This design was run with modified .lib files in place of the original ASAP7 PDK's. Gate delays, capacitances and power were changed (see the excerpt below), so these are not the results of the original ASAP7. The PDK's .lef, .gds and wire RC files are unchanged.

File: config.mk
export PLATFORM = asap7
export DESIGN_NAME = exu_mdu
export DESIGN_NICKNAME = d
export VERILOG_FILES = /design/src/rtl/exu_mdu.sv
export SDC_FILE = /design/constraint.sdc
export NUM_CORES = 2
export LEC_CHECK = 0
export ABC_AREA = 0
export BUFFER_PORTS_ARGS = -buffer_cell BUFx2_ASAP7_75t_R
export CAP_MARGIN = 5
export CORE_ASPECT_RATIO = 0.8
export CORE_MARGIN = 1.2
export CORE_UTILIZATION = 64
export CORNER = WC
export DETAILED_ROUTE_END_ITERATION = 16
export PLACE_DENSITY = 0.82
export SLEW_MARGIN = 40
export SYNTH_ARGS = -nofsm -noshare
export SYNTH_HDL_FRONTEND = slang
export SYNTH_SLANG_ARGS = --single-unit
export WC_NLDM_LIB_FILES = /design/modified/asap7sc7p5t_AO_RVT_SS_nldm_211120.lib /design/modified/asap7sc7p5t_INVBUF_RVT_SS_nldm_220122.lib /design/modified/asap7sc7p5t_OA_RVT_SS_nldm_211120.lib /design/modified/asap7sc7p5t_SIMPLE_RVT_SS_nldm_211120.lib /design/modified/asap7sc7p5t_SEQ_RVT_SS_nldm_220123.lib
File: constraint.sdc
# times in ps, capacitances in fF
create_clock -name clk -period 3110 [get_ports clk]
set_input_delay 311 -clock clk [delete_from_list [all_inputs] [get_ports clk]]
set_output_delay 311 -clock clk [all_outputs]
set_load 0.5 [all_outputs]
File: src/rtl/exu_mdu.sv
// exu_mdu: multi-cycle M-extension execute unit (MUL/MULH*/DIV*/REM*, incl. W forms).
// Shift-add multiply retiring MUL_BITS bits per cycle, restoring radix-2 divide,
// divide-by-zero and signed overflow resolved at accept without iterating.
module exu_mdu #(
  parameter int unsigned XLEN     = 64,
  parameter int unsigned TAG_W    = 5,
  parameter int unsigned MUL_BITS = 1
) (
  input  logic             clk,
  input  logic             rst,
  input  logic             i_flush,
  input  logic             i_valid,
  output logic             o_ready,
  input  logic [2:0]       i_funct3,
  input  logic             i_word_op,
  input  logic [XLEN-1:0]  i_src1,
  input  logic [XLEN-1:0]  i_src2,
  input  logic [TAG_W-1:0] i_tag,
  output logic             o_valid,
  input  logic             i_ready,
  output logic [XLEN-1:0]  o_result,
  output logic [TAG_W-1:0] o_tag,
  output logic             o_busy
);

  localparam int unsigned H  = XLEN / 2;
  localparam int unsigned CW = $clog2(XLEN) + 1;

  localparam logic [CW-1:0]   LAST_MUL_D = CW'(XLEN / MUL_BITS - 1);
  localparam logic [CW-1:0]   LAST_MUL_W = CW'(H / MUL_BITS - 1);
  localparam logic [CW-1:0]   LAST_DIV_D = CW'(XLEN - 1);
  localparam logic [CW-1:0]   LAST_DIV_W = CW'(H - 1);
  localparam logic [XLEN-1:0] MIN_D      = {1'b1, {(XLEN-1){1'b0}}};
  localparam logic [XLEN-1:0] MIN_W      = {{(H+1){1'b1}}, {(H-1){1'b0}}};

  typedef enum logic [1:0] {IDLE, CALC, DONE} state_t;

  state_t state, state_n;

  logic [2:0]        f3_q;
  logic              word_q;
  logic              neg_q;
  logic [CW-1:0]     cnt;
  logic [CW-1:0]     cnt_last;
  logic [2*XLEN-1:0] acc;
  logic [2*XLEN-1:0] mcand;
  logic [XLEN-1:0]   mplier;
  logic [XLEN-1:0]   rem;
  logic [XLEN-1:0]   quot;
  logic [XLEN-1:0]   dvsr;

  function automatic logic [XLEN-1:0] wsext(input logic [XLEN-1:0] v, input logic w);
    return w ? {{H{v[H-1]}}, v[H-1:0]} : v;
  endfunction

  logic              accept;
  logic              is_div;
  logic              sgn1;
  logic              sgn2;
  logic              neg1;
  logic              neg2;
  logic              neg_res;
  logic              div_zero;
  logic              div_ovf;
  logic              special;
  logic [2:0]        f3;
  logic [XLEN-1:0]   a_ext;
  logic [XLEN-1:0]   b_ext;
  logic [XLEN-1:0]   mag1;
  logic [XLEN-1:0]   mag2;
  logic [XLEN-1:0]   spec_val;
  logic [CW-1:0]     last_n;

  // Accept-side decode: operand extension, magnitudes, result sign, special divides.
  always_comb begin
    f3       = (i_word_op && (i_funct3 inside {3'd1, 3'd2, 3'd3})) ? 3'd0 : i_funct3;
    is_div   = f3[2];
    sgn1     = (f3 == 3'd1) || (f3 == 3'd2) || (f3 == 3'd4) || (f3 == 3'd6);
    sgn2     = (f3 == 3'd1) || (f3 == 3'd4) || (f3 == 3'd6);
    a_ext    = i_src1;
    b_ext    = i_src2;
    if (i_word_op) begin
      a_ext = sgn1 ? wsext(i_src1, 1'b1) : {{H{1'b0}}, i_src1[H-1:0]};
      b_ext = sgn2 ? wsext(i_src2, 1'b1) : {{H{1'b0}}, i_src2[H-1:0]};
    end
    neg1     = sgn1 & a_ext[XLEN-1];
    neg2     = sgn2 & b_ext[XLEN-1];
    mag1     = neg1 ? -a_ext : a_ext;
    mag2     = neg2 ? -b_ext : b_ext;
    // remainder follows the dividend; product and quotient follow sign1 ^ sign2
    neg_res  = (is_div && f3[1]) ? neg1 : (neg1 ^ neg2);
    div_zero = is_div && (b_ext == '0);
    div_ovf  = is_div && sgn2 && (a_ext == (i_word_op ? MIN_W : MIN_D)) && (b_ext == '1);
    special  = div_zero || div_ovf;
    spec_val = '0;
    if (div_zero) begin
      spec_val = f3[1] ? a_ext : '1;
    end else if (div_ovf) begin
      spec_val = f3[1] ? '0 : a_ext;
    end
    spec_val = wsext(spec_val, i_word_op);
    if (is_div) begin
      last_n = i_word_op ? LAST_DIV_W : LAST_DIV_D;
    end else begin
      last_n = i_word_op ? LAST_MUL_W : LAST_MUL_D;
    end
    accept   = i_valid && (state == IDLE) && !i_flush;
  end

  logic [2*XLEN-1:0] acc_n;
  logic [2*XLEN-1:0] prod;
  logic [XLEN:0]     shl;
  logic [XLEN:0]     trial;
  logic [XLEN-1:0]   rem_n;
  logic [XLEN-1:0]   quot_n;
  logic [XLEN-1:0]   mul_sel;
  logic [XLEN-1:0]   div_sel;
  logic [XLEN-1:0]   fin;

  // One iteration step of both engines plus the final sign/select/extend of the result.
  always_comb begin
    acc_n = acc;
    for (int unsigned b = 0; b < MUL_BITS; b++) begin
      if (mplier[b]) acc_n = acc_n + (mcand << b);
    end
    shl     = {rem, quot[XLEN-1]};
    trial   = shl - {1'b0, dvsr};
    rem_n   = trial[XLEN] ? shl[XLEN-1:0] : trial[XLEN-1:0];
    quot_n  = {quot[XLEN-2:0], !trial[XLEN]};
    prod    = neg_q ? -acc_n : acc_n;
    mul_sel = (f3_q == 3'd0) ? prod[XLEN-1:0] : prod[2*XLEN-1:XLEN];
    div_sel = f3_q[1] ? rem_n : quot_n;
    if (neg_q) div_sel = -div_sel;
    fin     = wsext(f3_q[2] ? div_sel : mul_sel, word_q);
  end

  // State register.
  always_ff @(posedge clk or posedge rst) begin
    if (rst) state <= IDLE;
    else     state <= state_n;
  end

  // Next-state and handshake outputs; flush overrides every transition.
  always_comb begin
    state_n = state;
    o_ready = 1'b0;
    o_valid = 1'b0;
    o_busy  = 1'b1;
    case (state)
      IDLE: begin
        o_ready = 1'b1;
        o_busy  = 1'b0;
        if (accept) state_n = special ? DONE : CALC;
      end
      CALC: begin
        if (cnt == cnt_last) state_n = DONE;
      end
      DONE: begin
        o_valid = 1'b1;
        if (i_ready) state_n = IDLE;
      end
      default: state_n = IDLE;
    endcase
    if (i_flush) state_n = IDLE;
  end

  // Operand latch at accept, iteration in CALC, result capture on entry to DONE.
  always_ff @(posedge clk or posedge rst) begin
    if (rst) begin
      f3_q     <= '0;
      word_q   <= 1'b0;
      neg_q    <= 1'b0;
      cnt      <= '0;
      cnt_last <= '0;
      acc      <= '0;
      mcand    <= '0;
      mplier   <= '0;
      rem      <= '0;
      quot     <= '0;
      dvsr     <= '0;
      o_result <= '0;
      o_tag    <= '0;
    end else if (accept) begin
      f3_q     <= f3;
      word_q   <= i_word_op;
      neg_q    <= neg_res;
      cnt      <= '0;
      cnt_last <= last_n;
      acc      <= '0;
      mcand    <= {{XLEN{1'b0}}, mag1};
      mplier   <= mag2;
      rem      <= '0;
      // dividend is left-aligned so the divider always consumes from the top bit
      quot     <= i_word_op ? {mag1[H-1:0], {H{1'b0}}} : mag1;
      dvsr     <= mag2;
      o_tag    <= i_tag;
      if (special) o_result <= spec_val;
    end else if (state == CALC && !i_flush) begin
      acc    <= acc_n;
      mcand  <= mcand << MUL_BITS;
      mplier <= mplier >> MUL_BITS;
      rem    <= rem_n;
      quot   <= quot_n;
      cnt    <= cnt + 1'b1;
      if (cnt == cnt_last) o_result <= fin;
    end
  end

endmodule

File: asap7_excerpts/config.mk
# From asap7/config.mk (excerpt)
# The design's config.mk overrides what is set with ?=.
export DONT_USE_CELLS          = *x1p*_ASAP7* *xp*_ASAP7*
export DONT_USE_CELLS          += SDF* ICG*
export IO_PLACER_H             ?= M4
export IO_PLACER_V             ?= M5
export PLACE_DENSITY ?= 0.60
export MIN_ROUTING_LAYER       ?= M2
export MIN_CLK_ROUTING_LAYER   ?= M4
export MAX_ROUTING_LAYER       ?= M7
File: asap7_excerpts/tech.lef
# From asap7/lef/asap7_tech_1x_201209.lef (excerpt)
LAYER M1
  TYPE ROUTING ;
  DIRECTION VERTICAL ;
  PITCH 0.036 ;
  WIDTH 0.018 ;
END M1
LAYER M2
  TYPE ROUTING ;
  DIRECTION HORIZONTAL ;
  WIDTH 0.018 ;
  PITCH 0.045 0.036 ;
END M2
LAYER M3
  TYPE ROUTING ;
  DIRECTION VERTICAL ;
  PITCH 0.036 ;
  WIDTH 0.018 ;
END M3
LAYER M4
  TYPE ROUTING ;
  DIRECTION HORIZONTAL ;
  PITCH 0.048 ;
  WIDTH 0.024 ;
END M4
LAYER M5
  TYPE ROUTING ;
  DIRECTION VERTICAL ;
  PITCH 0.048 ;
  WIDTH 0.024 ;
END M5
LAYER M6
  TYPE ROUTING ;
  DIRECTION HORIZONTAL ;
  PITCH 0.064 ;
  WIDTH 0.032 ;
END M6
LAYER M7
  TYPE ROUTING ;
  DIRECTION VERTICAL ;
  PITCH 0.064 ;
  WIDTH 0.032 ;
  TYPE ROUTING ;
  DIRECTION VERTICAL ;
END M7
# From asap7/lef/asap7sc7p5t_28_R_1x_220121a.lef (excerpt)
SITE asap7sc7p5t
  CLASS CORE ;
  SIZE 0.054 BY 0.270 ;
END asap7sc7p5t
File: asap7_excerpts/setRC.tcl
# From asap7/setRC.tcl (excerpt)
# kohm/um and fF/um, for estimates until the routed wires are extracted.
set_layer_rc -layer M2 -resistance 4.62311E-02 -capacitance 1.84542E-01
set_layer_rc -layer M3 -resistance 3.63251E-02 -capacitance 1.53955E-01
set_layer_rc -layer M4 -resistance 2.03083E-02 -capacitance 1.89434E-01
set_layer_rc -layer M5 -resistance 1.93005E-02 -capacitance 1.71593E-01
set_layer_rc -layer M6 -resistance 1.18619E-02 -capacitance 1.76146E-01
set_layer_rc -layer M7 -resistance 1.25311E-02 -capacitance 1.47030E-01
set_wire_rc -signal -resistance 3.23151E-02 -capacitance 1.73323E-01
set_wire_rc -clock -resistance 5.13971E-02 -capacitance 1.44549E-01
File: asap7_excerpts/modified/cells.lib
/* modified .lib: these are not the original PDK's values */
/* An excerpt, not the whole library; the values are the modified ones that the flow read. Cells:
   for some kinds of gate, the type with the most total area after synthesis. It also covers part of
   the worst setup path after synthesis. Delay tables are given for some arcs of that path, cut to
   the rows and columns near its slews and loads. Where several tables fit an arc's edges, the
   slowest sets its delay; tables that set no delay on this path are left out. The other tables are
   samples, cut to their first index points. All files have the units and conditions of the first.
   Other cells, attributes and tables are omitted. */
/* /design/modified/asap7sc7p5t_AO_RVT_SS_nldm_211120.lib (modified) */
library (asap7sc7p5t_AO_RVT_SS_nldm_211120) {
  delay_model : table_lookup;
  capacitive_load_unit (1,ff);
  leakage_power_unit : "1pW";
  time_unit : "1ps";
  voltage_unit : "1V";
  nom_voltage : 0.63;
  lu_table_template (delay_template_7x7_x1) {
    variable_1 : input_net_transition;
    variable_2 : total_output_net_capacitance;
  }
  power_lut_template (power_template_7x7_x1) {
    variable_1 : input_transition_time;
    variable_2 : total_output_net_capacitance;
  }
  cell (AO21x1_ASAP7_75t_R) {
    area : 0.08748;
    leakage_power () {
      value : 1021.16;
    }
    pin (Y) {
      direction : output;
      function : "(A1 * A2) + (B)";
      internal_power () {
        related_pin : "B";
        when : "(!A1 * !A2)";
        rise_power (power_template_7x7_x1) {
          index_1 ("5, 10, 20");
          index_2 ("0.72, 1.44, 2.88");
          values ( \
            "0.075962, 0.0784539, 0.0803583", \
            "0.0737616, 0.07635, 0.0784343", \
            "0.069716, 0.0720062, 0.0745994" \
          );
        }
      }
    }
    pin (A1) {
      direction : input;
      capacitance : 0.40646;
    }
    pin (A2) {
      direction : input;
      capacitance : 0.417319;
    }
    pin (B) {
      direction : input;
      capacitance : 0.418021;
    }
  }
  cell (AO221x1_ASAP7_75t_R) {
    area : 0.1458;
    pin (Y) {
      direction : output;
      function : "(A1 * A2) + (B1 * B2) + (C)";
      timing () {
        related_pin : "C";
        timing_sense : positive_unate;
        timing_type : combinational;
        when : "(A1 * !A2 * B1 * !B2)";
        cell_fall (delay_template_7x7_x1) {
          index_1 ("10, 20");
          index_2 ("0.72, 1.44, 2.88");
          values ( \
            "32.0208, 35.9066, 42.2484", \
            "33.5635, 37.4478, 43.8003" \
          );
        }
      }
    }
    pin (A1) {
      direction : input;
      capacitance : 0.345352;
    }
    pin (A2) {
      direction : input;
      capacitance : 0.319688;
    }
    pin (B1) {
      direction : input;
      capacitance : 0.382088;
    }
    pin (B2) {
      direction : input;
      capacitance : 0.356338;
    }
    pin (C) {
      direction : input;
      capacitance : 0.353837;
    }
  }
}
/* /design/modified/asap7sc7p5t_INVBUF_RVT_SS_nldm_220122.lib (modified) */
library (asap7sc7p5t_INVBUF_RVT_SS_nldm_211120) {
  lu_table_template (delay_template_7x7_x1) {
    variable_1 : input_net_transition;
    variable_2 : total_output_net_capacitance;
  }
  cell (BUFx2_ASAP7_75t_R) {
    area : 0.0729;
    leakage_power () {
      value : 697.783;
    }
    pin (Y) {
      direction : output;
      function : "A";
      timing () {
        related_pin : "A";
        timing_sense : positive_unate;
        timing_type : combinational;
        cell_fall (delay_template_7x7_x1) {
          index_1 ("10, 20");
          index_2 ("1.44, 2.88, 5.76");
          values ( \
            "27.8751, 32.2757, 39.7909", \
            "31.3105, 35.7266, 43.2318" \
          );
        }
      }
    }
    pin (A) {
      direction : input;
      capacitance : 0.44572;
    }
  }
  cell (INVx1_ASAP7_75t_R) {
    area : 0.04374;
    leakage_power () {
      value : 579.87;
    }
    pin (Y) {
      direction : output;
      function : "!A";
      timing () {
        related_pin : "A";
        timing_sense : negative_unate;
        timing_type : combinational;
        cell_rise (delay_template_7x7_x1) {
          index_1 ("10, 20");
          index_2 ("0.72, 1.44");
          values ( \
            "13.3443, 18.7246", \
            "17.3394, 22.8328" \
          );
        }
      }
    }
    pin (A) {
      direction : input;
      capacitance : 0.538252;
    }
  }
}
/* /design/modified/asap7sc7p5t_OA_RVT_SS_nldm_211120.lib (modified) */
library (asap7sc7p5t_OA_RVT_SS_nldm_211120) {
  lu_table_template (delay_template_7x7_x1) {
    variable_1 : input_net_transition;
    variable_2 : total_output_net_capacitance;
  }
  cell (OA21x2_ASAP7_75t_R) {
    area : 0.10206;
    leakage_power () {
      value : 1946.63;
    }
    pin (Y) {
      direction : output;
      function : "(A1 * B) + (A2 * B)";
      timing () {
        related_pin : "A2";
        timing_sense : positive_unate;
        timing_type : combinational;
        cell_fall (delay_template_7x7_x1) {
          index_1 ("5, 10, 20");
          index_2 ("1.44, 2.88");
          values ( \
            "37.0813, 42.4753", \
            "38.2617, 43.6618", \
            "41.0521, 46.4573" \
          );
        }
      }
    }
    pin (A1) {
      direction : input;
      capacitance : 0.430924;
    }
    pin (A2) {
      direction : input;
      capacitance : 0.456056;
    }
    pin (B) {
      direction : input;
      capacitance : 0.446551;
    }
  }
}
/* /design/modified/asap7sc7p5t_SIMPLE_RVT_SS_nldm_211120.lib (modified) */
library (asap7sc7p5t_SIMPLE_RVT_SS_nldm_211120) {
  lu_table_template (delay_template_7x7_x1) {
    variable_1 : input_net_transition;
    variable_2 : total_output_net_capacitance;
  }
  power_lut_template (power_template_7x7_x1) {
    variable_1 : input_transition_time;
    variable_2 : total_output_net_capacitance;
  }
  cell (AND2x2_ASAP7_75t_R) {
    area : 0.08748;
    leakage_power () {
      value : 1693.85;
    }
    pin (Y) {
      direction : output;
      function : "(A * B)";
    }
    pin (A) {
      direction : input;
      capacitance : 0.434071;
    }
    pin (B) {
      direction : input;
      capacitance : 0.475676;
    }
  }
  cell (AND3x1_ASAP7_75t_R) {
    area : 0.08748;
    pin (Y) {
      direction : output;
      function : "(A * B * C)";
      timing () {
        related_pin : "B";
        timing_sense : positive_unate;
        timing_type : combinational;
        cell_fall (delay_template_7x7_x1) {
          index_1 ("10, 20, 40, 80");
          index_2 ("0.72, 1.44");
          values ( \
            "24.6486, 28.9389", \
            "28.5626, 32.8618", \
            "35.2253, 39.6411", \
            "44.0934, 48.7121" \
          );
        }
      }
    }
    pin (A) {
      direction : input;
      capacitance : 0.532208;
    }
    pin (B) {
      direction : input;
      capacitance : 0.495799;
    }
    pin (C) {
      direction : input;
      capacitance : 0.495033;
    }
  }
  cell (MAJx2_ASAP7_75t_R) {
    area : 0.13122;
    leakage_power () {
      value : 1829.64;
    }
    pin (Y) {
      direction : output;
      function : "(A * B) + (A * C) + (B * C)";
      timing () {
        related_pin : "A";
        timing_sense : positive_unate;
        timing_type : combinational;
        cell_rise (delay_template_7x7_x1) {
          index_1 ("5, 10, 20");
          index_2 ("1.44, 2.88");
          values ( \
            "31.71, 37.5995", \
            "33.2354, 39.1085", \
            "36.4325, 42.2927" \
          );
        }
      }
    }
    pin (A) {
      direction : input;
      capacitance : 0.622586;
    }
    pin (B) {
      direction : input;
      capacitance : 1.17178;
    }
    pin (C) {
      direction : input;
      capacitance : 0.988536;
    }
  }
  cell (NAND2x1_ASAP7_75t_R) {
    area : 0.08748;
    leakage_power () {
      value : 448.756;
    }
    pin (Y) {
      direction : output;
      function : "(!A) + (!B)";
      timing () {
        related_pin : "A";
        timing_sense : negative_unate;
        timing_type : combinational;
        cell_rise (delay_template_7x7_x1) {
          index_1 ("5, 10, 20");
          index_2 ("0.72, 1.44, 2.88");
          values ( \
            "10.1145, 13.3216, 19.6008", \
            "11.2254, 14.4601, 20.7654", \
            "13.6159, 16.8309, 23.1364" \
          );
        }
      }
    }
    pin (A) {
      direction : input;
      capacitance : 0.989642;
    }
    pin (B) {
      direction : input;
      capacitance : 0.989155;
    }
  }
  cell (NOR2x1_ASAP7_75t_R) {
    area : 0.08748;
    leakage_power () {
      value : 662.74;
    }
    pin (Y) {
      direction : output;
      function : "(!A * !B)";
      timing () {
        related_pin : "A";
        timing_sense : negative_unate;
        timing_type : combinational;
        cell_rise (delay_template_7x7_x1) {
          index_1 ("5, 10");
          index_2 ("0.72, 1.44, 2.88");
          values ( \
            "16.0364, 21.384, 31.9625", \
            "17.9133, 23.3006, 33.9226" \
          );
        }
      }
    }
    pin (A) {
      direction : input;
      capacitance : 1.09064;
    }
    pin (B) {
      direction : input;
      capacitance : 1.10856;
    }
  }
  cell (OR3x1_ASAP7_75t_R) {
    area : 0.08748;
    leakage_power () {
      value : 492.713;
    }
    pin (Y) {
      direction : output;
      function : "(A) + (B) + (C)";
      timing () {
        related_pin : "C";
        timing_sense : positive_unate;
        timing_type : combinational;
        cell_fall (delay_template_7x7_x1) {
          index_1 ("20, 40");
          index_2 ("1.44, 2.88");
          values ( \
            "39.8943, 46.8462", \
            "42.7164, 49.6446" \
          );
        }
      }
    }
    pin (A) {
      direction : input;
      capacitance : 0.637048;
    }
    pin (B) {
      direction : input;
      capacitance : 0.592647;
    }
    pin (C) {
      direction : input;
      capacitance : 0.593252;
    }
  }
  cell (OR5x1_ASAP7_75t_R) {
    area : 0.11664;
    pin (Y) {
      direction : output;
      function : "(A) + (B) + (C) + (D) + (E)";
      timing () {
        related_pin : "C";
        timing_sense : positive_unate;
        timing_type : combinational;
        cell_fall (delay_template_7x7_x1) {
          index_1 ("20, 40, 80");
          index_2 ("1.44, 2.88");
          values ( \
            "59.4398, 68.0417", \
            "62.0619, 70.6702", \
            "67.1044, 75.6976" \
          );
        }
      }
    }
    pin (A) {
      direction : input;
      capacitance : 0.560347;
    }
    pin (B) {
      direction : input;
      capacitance : 0.504297;
    }
    pin (C) {
      direction : input;
      capacitance : 0.502505;
    }
    pin (D) {
      direction : input;
      capacitance : 0.50399;
    }
    pin (E) {
      direction : input;
      capacitance : 0.547137;
    }
  }
  cell (TIEHIx1_ASAP7_75t_R) {
    area : 0.04374;
    leakage_power () {
      value : 0.598116;
    }
    pin (H) {
      direction : output;
      function : "1";
    }
  }
  cell (XNOR2x2_ASAP7_75t_R) {
    area : 0.16038;
    leakage_power () {
      value : 1705.58;
    }
    pin (Y) {
      direction : output;
      function : "(A * B) + (!A * !B)";
      timing () {
        related_pin : "A";
        timing_sense : positive_unate;
        timing_type : combinational;
        when : "B";
        cell_rise (delay_template_7x7_x1) {
          index_1 ("5, 10");
          index_2 ("1.44, 2.88");
          values ( \
            "26.7475, 31.6838", \
            "27.8575, 32.7955" \
          );
        }
      }
      internal_power () {
        related_pin : "B";
        when : "!A";
        rise_power (power_template_7x7_x1) {
          index_1 ("5, 10");
          index_2 ("1.44, 2.88");
          values ( \
            "0.258089, 0.261771", \
            "0.255727, 0.259332" \
          );
        }
      }
    }
    pin (A) {
      direction : input;
      capacitance : 0.875125;
    }
    pin (B) {
      direction : input;
      capacitance : 0.833027;
    }
  }
}
/* /design/modified/asap7sc7p5t_SEQ_RVT_SS_nldm_220123.lib (modified) */
library (asap7sc7p5t_SEQ_RVT_SS_nldm_220123) {
  lu_table_template (delay_template_7x7) {
    variable_1 : input_net_transition;
    variable_2 : total_output_net_capacitance;
  }
  power_lut_template (passive_power_template_7x1) {
    variable_1 : input_transition_time;
  }
  cell (DFFASRHQNx1_ASAP7_75t_R) {
    area : 0.37908;
    leakage_power () {
      value : 3083.38;
    }
    pin (QN) {
      direction : output;
      function : "IQN";
      timing () {
        related_pin : "CLK";
        timing_sense : non_unate;
        timing_type : rising_edge;
        cell_rise (delay_template_7x7) {
          index_1 ("5, 10");
          index_2 ("0.72, 1.44");
          values ( \
            "76.9193, 85.2127", \
            "78.7982, 87.1066" \
          );
        }
      }
    }
    pin (CLK) {
      direction : input;
      capacitance : 0.342846;
      internal_power () {
        when : "(!D * !RESETN * !SETN * !QN)";
        rise_power (passive_power_template_7x1) {
          index_1 ("5, 10");
          values ( \
            "0.216513, 0.21491" \
          );
        }
      }
    }
    pin (D) {
      direction : input;
      capacitance : 0.416971;
    }
    pin (RESETN) {
      direction : input;
      capacitance : 0.55618;
    }
    pin (SETN) {
      direction : input;
      capacitance : 0.810864;
    }
    ff (IQN,IQNN) {
      clear : "!SETN";
      clocked_on : "CLK";
      next_state : "!D";
      preset : "!RESETN";
    }
  }
}
Results with the modified .lib:
Cells and area after synthesis, for the excerpt's cell types
- instances and area (library cell ; number ; area of all instances (µm²)):
    DFFASRHQNx1 ; 597 ; 226.311
    XNOR2x2 ; 409 ; 65.595
    AO21x1 ; 732 ; 64.035
    AND2x2 ; 656 ; 57.387
    BUFx2 ; 736 ; 53.654
    OA21x2 ; 455 ; 46.437
    NAND2x1 ; 446 ; 39.016
    OR3x1 ; 341 ; 29.831
    AND3x1 ; 324 ; 28.344
    NOR2x1 ; 237 ; 20.733
    INVx1 ; 459 ; 20.077
    AO221x1 ; 126 ; 18.371
    MAJx2 ; 78 ; 10.235
    OR5x1 ; 59 ; 6.882
    TIEHIx1 ; 1 ; 0.044
    types not in the excerpt (46) ; 2901 ; 372.169
    all cells ; 8557 ; 1059.120

Cell delays on the worst setup path before layout
OpenSTA, ideal clock, no wires.
- kind: input to register
- input arrival: 311.0 ps
- arcs (library cell ; pins ; transitions ; input transition (ps) ; load (fF) ; cell delay (ps)):
    OR5x1 ; E -> Y ; fall -> fall ; 0.0 ; 2.07 ; 62.7
    OR5x1 ; E -> Y ; fall -> fall ; 31.3 ; 1.65 ; 64.8
    OR4x1 ; D -> Y ; fall -> fall ; 28.0 ; 2.62 ; 58.2
    OR5x1 ; D -> Y ; fall -> fall ; 32.2 ; 0.45 ; 55.4
    BUFx2 ; A -> Y ; fall -> fall ; 17.8 ; 4.79 ; 39.9
    OR5x1 ; C -> Y ; fall -> fall ; 29.4 ; 2.21 ; 65.3
    OR3x1 ; B -> Y ; fall -> fall ; 32.4 ; 1.75 ; 42.9
    OR2x2 ; B -> Y ; fall -> fall ; 22.4 ; 4.63 ; 38.5
    OR4x1 ; D -> Y ; fall -> fall ; 25.5 ; 3.69 ; 62.9
    OR2x2 ; A -> Y ; fall -> fall ; 39.9 ; 2.25 ; 36.3
    OR3x1 ; A -> Y ; fall -> fall ; 16.8 ; 1.09 ; 34.9
    OR3x1 ; A -> Y ; fall -> fall ; 17.4 ; 1.78 ; 38.7
    OR3x1 ; C -> Y ; fall -> fall ; 22.6 ; 1.78 ; 41.9
    OR3x1 ; B -> Y ; fall -> fall ; 22.6 ; 1.58 ; 40.5
    OR3x1 ; C -> Y ; fall -> fall ; 21.2 ; 2.21 ; 43.8
    AND3x1 ; B -> Y ; fall -> fall ; 25.7 ; 0.46 ; 28.9
    OA21x2 ; A2 -> Y ; fall -> fall ; 11.0 ; 1.19 ; 37.6
    AO221x1 ; C -> Y ; fall -> fall ; 17.0 ; 0.54 ; 32.1
    INVx1 ; A -> Y ; fall -> rise ; 12.2 ; 0.42 ; 12.0
- arrival time: 1148.3 ps
- data required time: 3075.5 ps
- path slack: 1927.2 ps

Results with the modified .lib:
==> flow_metrics.tcl <==
set metrics [dict create \
    drt-wirelength-per-cell_um 4.13 \
    ys_types 61 \
    synth.most_common_cell "BUFx2" \
    synth-seq-cells 597 \
    slew_viol_final 0 \
    cp_top_family "simple AND/OR/NAND/NOR gates" \
    final_hold_viol_count 0 \
    hold_path.class "reg -> reg" \
    htreeDepth 2 \
    synth_ff_type "DFFASRHQNx1" \
    tritoncts "built" \
    design.core.area_mm2 0.00164 \
    remaining_drc_errors 0 \
    grt_pass1_wl_um 50800 \
    path_cells "INVx1 -> AND2x2 -> FAx1 -> MAJx2 -> OA211x2 -> OA21x2 -> OA31x2 -> OA31x2 -> OR3x2 -> BUFx3 -> NAND2x1 -> BUFx3 -> AO221x1 -> AND4x1 -> AND5x1 -> AND4x2 -> OR5x1 -> AND4x1 -> AND3x4 -> OR2x2 -> OR2x2 -> OA211x2" \
    finalNetCount 8842 \
    r2r_cells 22 \
    rsz0062_at_grt "false" \
    maxSlewHeadroom 0.357 \
    cap_viol_max_count 0 \
    async_flop_share 1.00 \
    clkSlewWorstSetupHoldPaths_ps 20 \
    p_leak_uw 8.06 \
    area_growth_pct 3.15 \
    fp.dieH_um 38.8 \
    r2r_setup_slack_ps 1748 \
    grt_max_degree 88 \
    insertedDiodeCount 0 \
    clock_sinks 597 \
    drt_pass1_iterations 5 \
    crit_required_ps 3191 \
    grt_overflow 0 \
    wl_m4_um 10400 \
    timing.rr.end "o_result[54]" \
    finalWirelength_um 37400 \
    regToRegStartpoint "dvsr[0]" \
    setup_viol 0 \
    std_cell_rows 134 \
    worstPathBufferInverterCount 3 \
    cts_resized 0 \
    dieWidth_um 47.9 \
    avgSynthCellArea_um2 0.124 \
    die_area_mm2 0.00186 \
    ir_drop_uv 804 \
    yosysTopAreaCellShare 0.214 \
    cts_inserted_buffers 39 \
    synthTopCellsByArea "DFFASRHQNx1 21%, XNOR2x2 6.2%, AO21x1 6.0%" \
    worstSetupEndpointType "flip-flop" \
    drtIter0Drc 3383 \
    postRouteAntennaNets 0 \
    ys_top_cells_by_count "736 x BUFx2, 732 x AO21x1, 656 x AND2x2" \
    grt_usage 0.226 \
    path_class "reg -> reg" \
    synthesis.area_mm2 0.00106 \
    clock_path_buffers 3 \
    crit_slowest_cell "DFFASRHQNx1" \
    fin_crit_ps 1362 \
    clkLatencyLatePin_ps 120 \
    pin_count 214 \
    ys_warn_count 1 \
    synthCells 8557 \
    cts_setup_buffers 0 \
    wl_m3_um 14800 \
    gp_congestion 0.770 \
    cp_max_fo 38 \
    synth_area_leader_cell "DFFASRHQNx1" \
    root_buffer "BUFx16f" \
    pwr_density_cell_mw_per_mm2 1280 \
    setup-tns-final_ps 0 \
    port_buffers 213 \
    m2_length_um 9690 \
    drive_gt1_frac 0.350 \
    p_total_uw 1390 \
    period_share 0.438 \
    top_layer "M7" \
    postLayoutCoreUtil 0.665 \
    grt_pass1_vias 76400 \
    crit_end "o_result[54]" \
    vias 95300 \
    skew_ps 11.1 \
    hold_buffers 0 \
    fmax_ghz 0.734 \
    yosysSeqAreaShare 0.214 \
    arrival_ps 1444 \
    max_stage_delay_ps 92 \
    worst_pin_slew_ps 206 \
    cp_num_cells 22 \
    status "completed" \
    drt-vias-per-instance 10.5 \
    start_kind "flip-flop" \
    hpwl_um 30000 \
    start_util 0.645 \
    startpoint "dvsr[0]" \
]
==> where the power goes <==
| part | internal (µW) | switching [µW] |
|---|---|---|
| Sequential | 208 | 84.6 |
| Combinational | 380 | 578 |
| Clock | 70.1 | 66.1 |
==> metrics by stage <==
| step | setup WS (ps) | cell area, µm² | hold WS [ps] | cells |
|---|---|---|---|---|
| 2_1_floorplan | 150 | 1090 | 70.7 | 9153 |
| 3_3_place_gp | 1757 | 1050 | 72.4 | 8914 |
| 3_5_place_dp | 1739 | 1060 | 73.6 | 8942 |
| 4_1_cts | 1782 | 1080 | 73.3 | 9014 |
| 5_1_grt | 1745 | 1090 | 75.8 | 9065 |
| 6_report | 1748 | 1090 | 73.1 | 9065 |
==> how the worst min path moves through the flow <==
stage                           from         end  slack [ps]  depth (start not counted)
after floorplan           mplier[10]  mplier[10]          71                          1
after global placement    mplier[48]  mplier[48]          72                          1
after detailed placement  mplier[47]  mplier[47]          74                          1
after CTS                 mplier[47]  mplier[47]          73                          1
after global routing      mplier[42]  mplier[42]          76                          1
final                     mplier[47]  mplier[47]          73                          1
==> layout make-up <==
type                       instances  area [µm²]
timing repair buffer             362        44.2
clock inverter                    25        2.74
tap                              336        9.80
clock buffer                      47        17.7
tie                              597        26.1
sequential                       597         226
multi-input combinational       6641         745
inverter                         460        20.3
fill                            8408         551
==> registers in the layout (all words and copies together) (netlist names) <==
register,count
state,2
dvsr,64
cnt_last,2
quot,64
cnt,7
acc,128
rem,64
mplier,64
f3_q,3
o_tag,5
neg_q,1
mcand,128
word_q,1
o_result,64
==> layer usage <==
metal,track usage,up-vias
M1,-,30600
M2,0.479,49800
M3,0.368,12700
M4,0.205,1792
M5,0.0555,468
M6,0.0383,10
M7,0.00210,-
==> cell families (layout without fill, tap and decap cells) <==
kind of cell	count (synthesis)	in the layout	share of synthesized area
AND/OR/NAND/NOR	3029	3029	0.270
AO/OA/AOI/OAI	2884	2884	0.325
buffers and inverters	1318	894	0.0827
XOR/XNOR	648	648	0.0982
flip-flops	597	597	0.214
adder cells (fa/ha/maj)	80	80	0.0100
other	1	597	0.0000413
==> cells in the final DEF (no fill, tap or decap), types with 309 or more instances in the layout <==
cell / n
AO21x1: 731
OR3x1: 341
AND4x1: 309
TIEHIx1: 597
INVx1: 453
AND3x1: 324
DFFASRHQNx1: 597
OA21x2: 455
NAND2x1: 446
AND2x2: 656
XNOR2x2: 409
Power figures use the tool's default switching activity.
